[src/rtl/multi_timer.sv]
// Multi-channel programmable timer.
// Each channel owns a limit, an extra step and a one-shot/periodic mode, and
// runs an IDLE/RUN/PAUSE/EXPIRED control machine. A shared count strobe
// advances every running channel; expiries raise a one-cycle tick per channel.
// Configuration writes to a running (or non-existent) channel are rejected
// with a one-cycle cfg_err pulse.
module multi_timer #(
    parameter int WIDTH    = 32,
    parameter int CHANNELS = 4,
    parameter int INCR_W   = 8,
    localparam int CH_W    = (CHANNELS > 1) ? $clog2(CHANNELS) : 1
) (
    input  logic                         clk_i,
    input  logic                         rst_ni,
    input  logic                         en_i,
    input  logic                         cfg_we_i,
    input  logic [CH_W-1:0]              cfg_ch_i,
    input  logic [WIDTH-1:0]             cfg_max_i,
    input  logic [INCR_W-1:0]            cfg_incr_i,
    input  logic                         cfg_mode_i,
    input  logic [CHANNELS-1:0]          start_i,
    input  logic [CHANNELS-1:0]          stop_i,
    input  logic [CHANNELS-1:0]          clr_i,
    output logic [CHANNELS-1:0]          busy_o,
    output logic [CHANNELS-1:0]          done_o,
    output logic [CHANNELS-1:0]          tick_o,
    output logic [CHANNELS*WIDTH-1:0]    cnt_o,
    output logic                         cfg_err_o
);

    typedef enum logic [1:0] {
        ST_IDLE    = 2'd0,
        ST_RUN     = 2'd1,
        ST_PAUSE   = 2'd2,
        ST_EXPIRED = 2'd3
    } state_e;

    state_e              state_q [CHANNELS];
    state_e              state_d [CHANNELS];
    logic [WIDTH-1:0]    ctr_q   [CHANNELS];
    logic [WIDTH-1:0]    ctr_d   [CHANNELS];
    logic [WIDTH-1:0]    max_q   [CHANNELS];
    logic [WIDTH-1:0]    max_d   [CHANNELS];
    logic [INCR_W-1:0]   incr_q  [CHANNELS];
    logic [INCR_W-1:0]   incr_d  [CHANNELS];
    logic [CHANNELS-1:0] mode_q;
    logic [CHANNELS-1:0] mode_d;
    logic [CHANNELS-1:0] tick_q;
    logic [CHANNELS-1:0] tick_d;
    logic                cfg_err_q;
    logic                cfg_err_d;

    // Post-configuration view of each channel: control pulses act on this.
    state_e              cst_s   [CHANNELS];
    logic [WIDTH-1:0]    cctr_s  [CHANNELS];
    logic [WIDTH:0]      sum_s   [CHANNELS];
    logic [CHANNELS-1:0] cfg_hit_s;
    logic [CHANNELS-1:0] cfg_load_s;
    logic                cfg_in_range_s;

    // One step advance, one bit wider than the counter so it never wraps.
    function automatic logic [WIDTH:0] step_sum(input logic [WIDTH-1:0] ctr,
                                                 input logic [INCR_W-1:0] incr);
        step_sum = {1'b0, ctr} + {{(WIDTH + 1 - INCR_W){1'b0}}, incr}
                 + {{WIDTH{1'b0}}, 1'b1};
    endfunction

    // Decode which channel a configuration write targets, and whether it exists.
    always_comb begin
        cfg_in_range_s = (32'(cfg_ch_i) < 32'(CHANNELS));
        for (int i = 0; i < CHANNELS; i++) begin
            cfg_hit_s[i]  = cfg_we_i && cfg_in_range_s && (cfg_ch_i == CH_W'(i));
            cfg_load_s[i] = cfg_hit_s[i] && (state_q[i] != ST_RUN);
        end
    end

    // Per-channel next state: config first, then clr > stop > start, then counting.
    always_comb begin
        cfg_err_d = cfg_we_i && !cfg_in_range_s;
        for (int i = 0; i < CHANNELS; i++) begin
            cfg_err_d  = cfg_err_d | (cfg_hit_s[i] & (state_q[i] == ST_RUN));
            max_d[i]   = cfg_load_s[i] ? cfg_max_i  : max_q[i];
            incr_d[i]  = cfg_load_s[i] ? cfg_incr_i : incr_q[i];
            mode_d[i]  = cfg_load_s[i] ? cfg_mode_i : mode_q[i];
            cst_s[i]   = cfg_load_s[i] ? ST_IDLE : state_q[i];
            cctr_s[i]  = cfg_load_s[i] ? {WIDTH{1'b0}} : ctr_q[i];
            sum_s[i]   = step_sum(ctr_q[i], incr_q[i]);
            state_d[i] = cst_s[i];
            ctr_d[i]   = cctr_s[i];
            tick_d[i]  = 1'b0;
            case (cst_s[i])
                ST_IDLE: begin
                    if (start_i[i] && !clr_i[i] && !stop_i[i]) begin
                        state_d[i] = ST_RUN;
                        ctr_d[i]   = {WIDTH{1'b0}};
                    end else begin
                        state_d[i] = cst_s[i];
                    end
                end
                ST_PAUSE: begin
                    if (clr_i[i]) begin
                        state_d[i] = ST_IDLE;
                        ctr_d[i]   = {WIDTH{1'b0}};
                    end else if (start_i[i] && !stop_i[i]) begin
                        state_d[i] = ST_RUN;
                    end else begin
                        state_d[i] = cst_s[i];
                    end
                end
                ST_EXPIRED: begin
                    if (clr_i[i]) begin
                        state_d[i] = ST_IDLE;
                        ctr_d[i]   = {WIDTH{1'b0}};
                    end else if (start_i[i] && !stop_i[i]) begin
                        state_d[i] = ST_RUN;
                        ctr_d[i]   = {WIDTH{1'b0}};
                    end else begin
                        state_d[i] = cst_s[i];
                    end
                end
                ST_RUN: begin
                    // clr has no effect in RUN but still suppresses the step.
                    if (clr_i[i]) begin
                        state_d[i] = cst_s[i];
                    end else if (stop_i[i]) begin
                        state_d[i] = ST_PAUSE;
                    end else if (en_i) begin
                        if (sum_s[i] < {1'b0, max_q[i]}) begin
                            ctr_d[i] = sum_s[i][WIDTH-1:0];
                        end else begin
                            tick_d[i] = 1'b1;
                            if (mode_q[i]) begin
                                ctr_d[i] = {WIDTH{1'b0}};
                            end else begin
                                ctr_d[i]   = max_q[i];
                                state_d[i] = ST_EXPIRED;
                            end
                        end
                    end else begin
                        ctr_d[i] = cctr_s[i];
                    end
                end
                default: begin
                    state_d[i] = ST_IDLE;
                    ctr_d[i]   = {WIDTH{1'b0}};
                end
            endcase
        end
    end

    // State, counter, configuration and pulse registers.
    always_ff @(posedge clk_i or negedge rst_ni) begin
        if (!rst_ni) begin
            for (int i = 0; i < CHANNELS; i++) begin
                state_q[i] <= ST_IDLE;
                ctr_q[i]   <= {WIDTH{1'b0}};
                max_q[i]   <= {WIDTH{1'b0}};
                incr_q[i]  <= {INCR_W{1'b0}};
            end
            mode_q    <= {CHANNELS{1'b0}};
            tick_q    <= {CHANNELS{1'b0}};
            cfg_err_q <= 1'b0;
        end else begin
            for (int i = 0; i < CHANNELS; i++) begin
                state_q[i] <= state_d[i];
                ctr_q[i]   <= ctr_d[i];
                max_q[i]   <= max_d[i];
                incr_q[i]  <= incr_d[i];
            end
            mode_q    <= mode_d;
            tick_q    <= tick_d;
            cfg_err_q <= cfg_err_d;
        end
    end

    // Outputs are direct decodes of registers only.
    always_comb begin
        for (int i = 0; i < CHANNELS; i++) begin
            busy_o[i]                  = (state_q[i] == ST_RUN);
            done_o[i]                  = (state_q[i] == ST_EXPIRED);
            cnt_o[i*WIDTH +: WIDTH]    = ctr_q[i];
        end
        tick_o    = tick_q;
        cfg_err_o = cfg_err_q;
    end

endmodule

[config.mk]
export PLATFORM = asap7
export DESIGN_NAME = multi_timer
export DESIGN_NICKNAME = d
export VERILOG_FILES = /design/src/rtl/multi_timer.sv
export SDC_FILE = /design/constraint.sdc
export NUM_CORES = 1
export LEC_CHECK = 0
export BUFFER_PORTS_ARGS = -buffer_cell BUFx2_ASAP7_75t_R
export CAP_MARGIN = 20
export CORE_MARGIN = 2.5
export CORE_UTILIZATION = 50
export CORNER = WC
export CTS_BUF_LIST = BUFx8_ASAP7_75t_R
export CTS_CLUSTER_SIZE = 10
export DETAILED_ROUTE_END_ITERATION = 8
export HOLD_SLACK_MARGIN = 10.0
export MAX_ROUTING_LAYER = M5
export PLACE_DENSITY = 0.75
export SYNTH_ARGS = -nofsm -noshare
export SYNTH_HDL_FRONTEND = slang
export SYNTH_SLANG_ARGS = --single-unit
[constraint.sdc]
# times in ps, capacitances in fF
create_clock -name clk_i -period 880 [get_ports clk_i]
set_clock_uncertainty 5 [all_clocks]
set_input_delay 44 -clock clk_i [delete_from_list [all_inputs] [get_ports clk_i]]
set_output_delay 44 -clock clk_i [all_outputs]
set_load 1 [all_outputs]
==> reports/summary.txt, run 1 <==
Die Area: 944 um^2
Reg2Reg Launch Point: cnt_o[32]$_DFF_PN0_
H-tree depth: 2
CTS Buf Count: 42
RSZ-0062 raised after global routing: yes
WL final: 9860 um
top-count cell post-synth: AO21x1
crit-path cells: AND2x2 > FAx1 > MAJx2 > AO221x1 > AND3x2 > AOI221x1 > OR4x1 > BUFx3 > XNOR2x2 > OA211x2 > AO21x1 > AOI21x1 > OA211x2 > OA21x2 > BUFx3 > AND4x1 > AO221x2
CTS sink cnt: 305
CTS tree: done
r2r setup slk: -61 ps
design area: 406 um^2
Max Fanout on Critical Path: 7
final hold violations: 0
syn_area_per_cell: 0.132 um^2
diode count: 0
Achievable Freq: 1060 MHz
max layer used: M5
Vias: 28600
CP top delay family: compound AO/OA/AOI/OAI gates
Placer Congestion: 0.672
first-pass GRT wire length: 14500 um
Die Y: 30.7 um
DP Wirelength: 7060 um
number of non-filler instances in the completed layout: 3630
Detail Route Antenna Nets: 0
unique cell type count in the Yosys netlist: 47
status: finished, violations left
failing checks: negative setup slack
slowest cell on the critical path: DFFASRHQNx1
sequential element share of the synthesized area: 0.349
HP Class: in2reg
cell area after placement: 377 um^2
Synth top area share: 0.349
Routed WL per cell: 2.72 um
Syn Inst Count: 2516
crit path DAT: 1027 ps
Area contributors post-synth: DFFASRHQNx1, AO21x1, NOR2x1, XNOR2x2, INVx1
Power Density: 3370 nW/um^2
max-cap violations: 0
Area Growth Syn to Fin: 22.6%
Setup crit end kind: flop
async set or reset register ratio after synthesis: 1.00
pins over their slew limit: 0
All-Layer GR Usage: 0.158
leakage: 4.73 uW
fin worst setup slack: -60.8 ps
DR WL M3: 4800 um
Initial Utilization: 0.508
max incr delay on CP: 93 ps
startpoint types: flop
min-delay src: cfg_max_i[28]
CP required: 966 ps
WHS Endpoint: max_q[60]$_DFFE_PN0P_
worst r2r dst: cnt_o[57]$_DFF_PN0_
slew margin rel.: 0.0840
largest net degree at the start of global routing: 85
1st-iter DRT viols: 892
crit path time final: 941 ps
placed cells: 3374
leading area contributor after synthesis: DFFASRHQNx1
clock root cell: BUFx8
Max Root-Sink Buffers: 3
routed vias/inst: 7.88
utilization after layout: 0.623
M2 wire length: 3150 um
Die Wd: 30.7 um
# rows: 94
worst hold path depth: 4
setup violators final: 132
Skew-Pair Late Insertion Delay: 124 ps
FF+latch count, synth: 305
fin crit share: 1.07
final net count: 3430
share of cells above drive strength 1: 0.372
Max VDD drop: 1.57 mV
num ports: 200
Slew @ Worst Pin: 293 ps
Clock transition at path regs: 22 ps
drt pass-1 iters: 4
# port buffers: 199
via count of the first global-routing pass: 25180
detailed-route DRC error count: 0
WP buf/inv: 2
ys flop type: DFFASRHQNx1
Worst Reg-to-Reg Cells: 17
synth warn: 1
hold_ws: 18.0 ps
grt total ovfl: 0
core area: 651 um^2
routed wl M4: 1550 um
Commonest cells post-synth: AO21x1, DFFASRHQNx1, INVx1
Setup CP Type: reg2reg
Synth Cell Area: 331 um^2
-- metrics by stage --
stage / setup TNS, ps / worst slack (ps) / power (uW)
after floorplan: -4047 / -90.2 / 923
after global placement: -2788 / -49.9 / 1030
after detailed placement: -3589 / -64.0 / 1040
after CTS: -3155 / -48.1 / 1350
after global routing: -6772 / -77.2 / 1410
final: -4746 / -60.8 / 1370
-- layout make-up --
| cell class | count | area (um^2) |
|---|---|---|
| flip-flops and latches | 305 | 116 |
| inverters | 295 | 13.0 |
| multi-input cells | 1765 | 194 |
| well taps | 236 | 6.88 |
| clock buffers | 54 | 9.45 |
| repair inverters | 3 | 0.408 |
| fillers | 3357 | 245 |
| repair buffers | 650 | 52.3 |
| clock inverters | 17 | 0.933 |
| tie cells | 305 | 13.3 |
-- worst max-delay path by stage --
stage | slack [ps] | from | to | depth (start not counted)
floorplan | -90 | incr_q[16]$_DFFE_PN0P_ | cnt_o[57]$_DFF_PN0_ | 17
global placement | -50 | incr_q[16]$_DFFE_PN0P_ | cnt_o[39]$_DFF_PN0_ | 15
detailed placement | -64 | cnt_o[32]$_DFF_PN0_ | cnt_o[53]$_DFF_PN0_ | 17
CTS | -48 | cnt_o[32]$_DFF_PN0_ | cnt_o[43]$_DFF_PN0_ | 16
global route | -77 | cnt_o[32]$_DFF_PN0_ | cnt_o[57]$_DFF_PN0_ | 18
finish | -61 | cnt_o[32]$_DFF_PN0_ | cnt_o[57]$_DFF_PN0_ | 17
-- where the power goes --
group	switching (uW)	total, uW	leakage (uW)	internal (uW)
sequential	88.5	423	0.644	334
clock	125	291	0.189	165
combinational	301	654	3.90	349
total	515	1370	4.73	848
-- kinds of logic (layout without fill, tap and decap cells) --
kind of cell    Yosys count  count (layout)  share of synthesized area
buf+inv                 447            1019                     0.0739
simple gates            800             801                      0.223
other cells               1             305                   0.000132
compound gates          762             763                      0.258
fa+ha+maj                42              42                     0.0175
xor+xnor                159             159                     0.0772
flops                   305             305                      0.349
-- worst register-to-register path, stage by stage (launching register included) --
cell and delay [ps]:
DFFASRHQNx1 93, AND2x2 43, FAx1 41, MAJx2 52
AO221x1 47, AND3x2 49, AOI221x1 47, OR4x1 93
BUFx3 48, XNOR2x2 44, OA211x2 49, AO21x1 40
AOI21x1 22, OA211x2 50, OA21x2 62, BUFx3 43
AND4x1 47, AO221x2 35
-- registers in the layout, indices dropped and copies added, names as in the netlist --
signal,cells
cfg_err_o,1
cnt_o,128
incr_q,32
max_q,128
mode_q,4
state_q,8
tick_o,4
-- placed cells by master, fill, tap and decap left out, types with 25 or more instances in the layout --
cell type / instances
BUFx2: 568
AO21x1: 327
DFFASRHQNx1: 305
TIEHIx1: 305
INVx1: 302
NOR2x1: 238
XNOR2x2: 127
AND3x1: 126
AND2x2: 83
OR3x1: 80
NAND2x1: 72
OA21x2: 71
OAI21x1: 56
BUFx8: 56
OR2x2: 54
OA211x2: 46
OR4x1: 46
AO221x1: 42
OAI22x1: 41
MAJx2: 38
AO32x1: 38
BUFx6f: 38
BUFx3: 33
XOR2x2: 30
AND4x1: 26
AOI21x1: 25
-- timing repair --
action	4_1_cts	5_1_grt
hold buffers	136	3
hold endpoints to repair	240	3
setup buffers	23	12
cloned	10	3
endpoints found under the setup margin	123	136
pin swaps	82	54
-- layer usage --
metal | up-vias | global-route usage
M4 | 298 | 0.0439
M6 | 0 | -
M1 | 10181 | -
M2 | 15663 | 0.268
M7 | - | -
M5 | 0 | 0.0277
M3 | 2458 | 0.250
Note: power is estimated with default switching activity, not from simulation.
==> run 2: changes to the inputs <==
--- a/config.mk
+++ b/config.mk
@@ -6,8 +6,8 @@
 export NUM_CORES = 1
 export LEC_CHECK = 0
 export BUFFER_PORTS_ARGS = -buffer_cell BUFx2_ASAP7_75t_R
-export CAP_MARGIN = 20
-export CORE_MARGIN = 2.5
+export CAP_MARGIN = 0
+export CORE_MARGIN = 1
 export CORE_UTILIZATION = 50
 export CORNER = WC
 export CTS_BUF_LIST = BUFx8_ASAP7_75t_R
@@ -16,6 +16,7 @@
 export HOLD_SLACK_MARGIN = 10.0
 export MAX_ROUTING_LAYER = M5
 export PLACE_DENSITY = 0.75
+export REMOVE_ABC_BUFFERS = 1
 export SYNTH_ARGS = -nofsm -noshare
 export SYNTH_HDL_FRONTEND = slang
 export SYNTH_SLANG_ARGS = --single-unit
==> run 2 against run 1 <==
Effect of this change:
- the run still ends with negative setup slack unresolved
- fmax rose by 0.27%
- cell area is 1.7% higher
- register-to-register slack better by 3 ps
- wire length shrank 0.29%
- total power up 0.76%
- global-route usage is 3.6 points higher
- combinational power increased by 2%
- critical path depth grew 1
- non-clock buffer count up 76
- cell count increased by 1.8%
- sequential power is essentially flat
- critical endpoint is now cnt_o[65]$_DFF_PN0_
- largest power group unchanged
==> reports/summary.txt, run 2 (synthesis results as in run 1) <==
drt pass-1 iters: 4
Placer Congestion: 0.695
Overall Power: 1380 uW
core area: 651 um^2
design area: 413 um^2
1st-iter DRT viols: 880
Max Fanout on Critical Path: 7
commonest non-fill, non-tap cell in the layout: BUFx2
Die Area: 769 um^2
total negative setup slack: -4842 ps
cell area after placement: 379 um^2
area of the multi-input gates: 193 um^2
All-Layer GR Usage: 0.194
max-cap violations: 0
WL final: 9830 um
status: finished, violations left
crit path time final: 938 ps
final net count: 3499
Max Root-Sink Buffers: 3
Clock transition at path regs: 24 ps
DP Wirelength: 6770 um
largest net degree at the start of global routing: 86
register area: 116 um^2
placed cells: 3412
diode count: 0
most frequent cells in the layout: BUFx2, AO21x1, DFFASRHQNx1, TIEHIx1, INVx1
num ports: 200
H-tree depth: 2
CTS Buf Count: 40
share of cells above drive strength 1: 0.385
detailed-route DRC error count: 0
Skew-Pair Late Insertion Delay: 126 ps
slew margin rel.: 0.104
failing checks: negative setup slack
clock root cell: BUFx8
Vias: 29207
HP Class: in2reg
Achievable Freq: 1070 MHz
setup violators final: 134
pins over their slew limit: 0
Power Density: 3340 nW/um^2
Die Y: 27.7 um
GR Util M4: 0.0428
routed vias/inst: 7.90
first-pass GRT wire length: 14400 um
number of non-filler instances in the completed layout: 3696
startpoint types: flop
via count of the first global-routing pass: 25856
Max VDD drop: 1.38 mV
Area Growth Syn to Fin: 24.7%
utilization after layout: 0.634
Routed WL per cell: 2.66 um
GRT busiest layer: M2
crit path DAT: 1029 ps
# rows: 94
RSZ-0062 raised after global routing: yes
CP required: 971 ps
Initial Utilization: 0.508
Detail Route Antenna Nets: 0
Setup crit end kind: flop
fillers: 3349
CTS tree: done
M3 Use GR: 0.314
Die Wd: 27.7 um
Setup CP Type: reg2reg
leakage: 4.97 uW
CTS sink cnt: 305
Slew @ Worst Pin: 287 ps
M2 GRT Util: 0.335
fin worst setup slack: -58.2 ps
# port buffers: 199
grt total ovfl: 0
fin crit share: 1.07
final hold violations: 0
==> run 2: changes by cell type in the layout (fill, tap and decap cells not counted), moves of 3 or more <==
| cell | delta |
|---|---|
| NAND3x1 | +4 |
| BUFx12f | +11 |
| BUFx2 | +40 |
| AO21x2 | +3 |
| BUFx3 | +15 |
| BUFx6f | +7 |
| AO21x1 | -3 |
| NAND3x2 | -4 |
| NOR2x1 | -3 |
| INVx1 | -3 |
==> run 2: report_power, final <==
| group | internal (uW) | switching [uW] | total [uW] |
|---|---|---|---|
| logic | 358 | 305 | 667 |
| registers | 334 | 90.7 | 425 |
| clock network | 164 | 123 | 287 |
| total | 856 | 518 | 1380 |
==> run 2: worst max-delay path: stages (launching register included) <==
cell and delay (ps):
DFFASRHQNx1 92, AND2x2 43, FAx1 38, INVx1 24, MAJx2 44, AO21x1 38, AO21x2 54, OR3x1 67
OR4x1 66, XNOR2x2 48, XNOR2x2 47, AND5x1 64, AND3x1 41, AO221x2 62, BUFx6f 40, BUFx12f 30
AND3x1 37, AO21x1 28, AO21x1 33
==> run 2: stage by stage <==
step | hold slack (ps) | setup WS, ps
2_1_floorplan | 10.8 | -347
6_report | 16.1 | -58.2
5_1_grt | 10.9 | -75.0
3_5_place_dp | 60.9 | -87.4
3_3_place_gp | 61.0 | -80.9
4_1_cts | 10.6 | -46.8
==> run 2: per-layer routing <==
metal | wire (um) | up-vias
M7 | 0 | -
M6 | 0 | 0
M5 | 357 | 0
M4 | 1530 | 319
M3 | 4910 | 2689
M2 | 3030 | 15884
M1 | - | 10315
==> run 2: timing repair <==
action	4_1_cts	5_1_grt
hold endpoints to repair	225	10
setup buffers	41	19
endpoints found under the setup margin	134	136
gates cloned	20	3
pin swaps	132	72
hold buffers	137	8
==> run 2: layout make-up <==
type / count / area share
Tie cell: 305 / 0.0323
Tap cell: 236 / 0.0167
Clock buffer: 54 / 0.0229
Timing Repair Buffer: 726 / 0.147
Clock inverter: 12 / 0.00156
Sequential cell: 305 / 0.280
Multi-Input combinational cell: 1763 / 0.467
Inverter: 295 / 0.0316
==> run 2: final timing paths <==
check                                        end                   from  depth (start not counted)  slack, ps
hold / removal             max_q[91]$_DFFE_PN0P_          cfg_max_i[27]                          4         16
hold reg to reg              cnt_o[29]$_DFF_PN0_    cnt_o[29]$_DFF_PN0_                          1         90
min in group asynchronous    cnt_o[54]$_DFF_PN0_                 rst_ni                          5         29
setup / recovery             cnt_o[65]$_DFF_PN0_  incr_q[8]$_DFFE_PN0P_                         18        -58
setup reg to reg             cnt_o[65]$_DFF_PN0_  incr_q[8]$_DFFE_PN0P_                         18        -58
max in group asynchronous    cnt_o[68]$_DFF_PN0_                 rst_ni                          5        737
==> run 3: changes to the inputs <==
--- a/config.mk
+++ b/config.mk
@@ -5,6 +5,7 @@
 export SDC_FILE = /design/constraint.sdc
 export NUM_CORES = 1
 export LEC_CHECK = 0
+export ABC_AREA = 1
 export BUFFER_PORTS_ARGS = -buffer_cell BUFx2_ASAP7_75t_R
 export CAP_MARGIN = 0
 export CORE_MARGIN = 1
@@ -15,7 +16,7 @@
 export DETAILED_ROUTE_END_ITERATION = 8
 export HOLD_SLACK_MARGIN = 10.0
 export MAX_ROUTING_LAYER = M5
-export PLACE_DENSITY = 0.75
+export PLACE_DENSITY = 0.74
 export REMOVE_ABC_BUFFERS = 1
 export SYNTH_ARGS = -nofsm -noshare
 export SYNTH_HDL_FRONTEND = slang
==> run 3 against run 2 <==
Effect of this change:
- the run now ends clean
- first-iteration DRC count is 31% lower
- area after synthesis is 22% higher
- setup slack better by 78 ps
- die area is 21% higher
- cell area is 13% higher
- sequential power is 45% higher
- core utilization is 5.4 points lower
- critical path depth is 4 higher
- combinational power grew to 2.6 times the previous value
- clock power is 5% higher
- fmax is 9.0% higher
- critical endpoint is now cnt_o[51]$_DFF_PN0_
- largest power group unchanged
- highest routed layer unchanged
==> reports/summary.txt, run 3 <==
total negative setup slack: 0 ps
Slew @ Worst Pin: 276 ps
Syn Inst Count: 3426
Overall Power: 2650 uW
leakage: 5.08 uW
Synth top area share: 0.285
Die Wd: 30.5 um
Max VDD drop: 2.14 mV
share of cells above drive strength 1: 0.221
Detail Route Antenna Nets: 0
CTS tree: done
via count of the first global-routing pass: 28890
largest net degree at the start of global routing: 86
Setup crit end kind: flop
grt total ovfl: 0
Clock transition at path regs: 23 ps
routed vias/inst: 7.44
Max Fanout on Critical Path: 10
drt pass-1 iters: 4
Setup CP Type: reg2reg
Synth Cell Area: 405 um^2
pre-CTS setup slack: 1.30 ps
leading area contributor after synthesis: DFFASRHQNx1
Placer Congestion: 0.685
commonest non-fill, non-tap cell in the layout: INVx1
fin crit share: 0.978
sequential element share of the synthesized area: 0.285
final net count: 4195
worst hold path depth: 4
WL final: 11100 um
Worst Reg-to-Reg Cells: 22
Area Growth Syn to Fin: 15.3%
CP required: 965 ps
pins over their slew limit: 0
Max Root-Sink Buffers: 3
most frequent cells in the layout: INVx1, NAND2x1, BUFx2, NOR2x1, OAI21x1
Die Y: 30.5 um
syn_area_per_cell: 0.118 um^2
RSZ-0062 raised after global routing: yes
# port buffers: 199
Power Density: 5680 nW/um^2
fin worst setup slack: 19.4 ps
fillers: 4505
crit path DAT: 946 ps
top-count cell post-synth: INVx1
FF+latch count, synth: 305
r2r setup slk: 19 ps
DP Wirelength: 7990 um
clock root cell: BUFx8
Reg2Reg Launch Point: incr_q[18]$_DFFE_PN0P_
ys flop type: DFFASRHQNx1
startpoint types: flop
async set or reset register ratio after synthesis: 1.00
min-delay src: cfg_incr_i[5]
H-tree depth: 2
# rows: 105
worst r2r dst: cnt_o[51]$_DFF_PN0_
crit path time final: 861 ps
HP Class: in2reg
Vias: 32931
num ports: 200
All-Layer GR Usage: 0.182
unique cell type count in the Yosys netlist: 38
Area contributors post-synth: DFFASRHQNx1, NAND2x1, OAI21x1, NOR2x1, AOI21x1
first-pass GRT wire length: 16300 um
diode count: 0
synth warn: 1
Achievable Freq: 1160 MHz
Initial Utilization: 0.503
CTS sink cnt: 305
status: finished clean
CTS Buf Count: 42
Routed WL per cell: 2.50 um
final hold violations: 0
Die Area: 928 um^2
hold_ws: 14.1 ps
1st-iter DRT viols: 605
WHS Endpoint: incr_q[5]$_DFFE_PN0P_
slew margin rel.: 0.138
max-cap violations: 0
setup violators final: 0
core area: 805 um^2
Commonest cells post-synth: INVx1, NAND2x1, NOR2x1
Skew-Pair Late Insertion Delay: 125 ps
detailed-route DRC error count: 0
run 3: cell count changes after synthesis, sizes merged, moves of 58 or more:
cell / previous run / this run
XNOR2: 129 / 18
NAND3: 15 / 80
AOI21: 25 / 255
NAND2: 78 / 494
NOR2: 240 / 409
INV: 295 / 499
AND3: 128 / 201
XOR2: 30 / 102
AO221: 60 / 1
OAI21: 56 / 330
OR3: 80 / 22
run 3: cells by family after synthesis:
kind of cell | synth area share
AND/OR/NAND/NOR | 0.316
flip-flops | 0.285
buffers and inverters | 0.0790
other | 0.000108
XOR/XNOR | 0.0476
AO/OA/AOI/OAI | 0.265
adder cells (fa/ha/maj) | 0.00655
run 3: worst max path at each step:
stage                                 startpoint             endpoint  slack [ps]  cells after the start
after floorplan               cnt_o[0]$_DFF_PN0_  cnt_o[10]$_DFF_PN0_        -240                     20
after global placement        cnt_o[5]$_DFF_PN0_   cnt_o[5]$_DFF_PN0_          15                     21
after detailed placement      cnt_o[2]$_DFF_PN0_   cnt_o[7]$_DFF_PN0_           1                     20
after CTS                    cnt_o[32]$_DFF_PN0_  cnt_o[51]$_DFF_PN0_           5                     24
after global routing         cnt_o[32]$_DFF_PN0_  cnt_o[51]$_DFF_PN0_         -13                     24
final                     incr_q[18]$_DFFE_PN0P_  cnt_o[51]$_DFF_PN0_          19                     22
run 3: stage by stage:
step,instance area (um^2),utilization,instances
after global placement,441,0.548,4188
after floorplan,408,-,3598
after global routing,467,0.580,4428
after detailed placement,441,0.548,4188
after CTS,461,0.572,4381
final,467,0.580,4428
run 3: metal layers:
metal	vias to the layer above	wire length (um)	GRT usage
M1	12198	-	-
M2	18245	3710	0.327
M3	2247	5590	0.296
M4	241	1510	0.0334
M5	0	277	0.0227
M6	0	0	-
M7	-	0	-
run 3: cell type report:
| type | instances | area (um^2) | share of cell area |
|---|---|---|---|
| clock inverters | 21 | 1.11 | 0.00237 |
| inverters | 499 | 22.2 | 0.0475 |
| clock buffers | 56 | 9.80 | 0.0210 |
| flip-flops and latches | 305 | 116 | 0.248 |
| multi-input cells | 2489 | 259 | 0.554 |
| well taps | 263 | 7.67 | 0.0164 |
| repair buffers | 490 | 38.5 | 0.0825 |
| tie cells | 305 | 13.3 | 0.0286 |
run 3: critical path, cell delays in order (launching register included):
cell and delay (ps):
DFFASRHQNx1 121, XOR2x1 57, NAND2x1 30, AOI21x1 31, NAND2x1 32, AOI21x1 21
BUFx6f 37, NAND2x2 41, NOR2x2 43, BUFx4f 43, AOI21x1 31, OAI21x1 30
NAND2x1 38, NAND2x2 20, NOR2x2 23, NAND2x2 18, NOR2x1 27, NOR2x2 24
NAND2x2 38, BUFx12f 39, BUFx2 28, NOR2x1 16, OAI21x1 21
run 3: report_power, final:
part | total [uW] | switching, uW | internal, uW
Combinational | 1730 | 1030 | 696
Clock | 301 | 129 | 172
Sequential | 618 | 155 | 462
run 3: repair_timing:
item | 4_1_cts | 5_1_grt
endpoints found under the hold margin | 230 | 6
setup buffers | 3 | 39
setup endpoints to repair | 2 | 129
hold buffers | 113 | 3
pin swaps | 1 | 32
gates cloned | 0 | 4
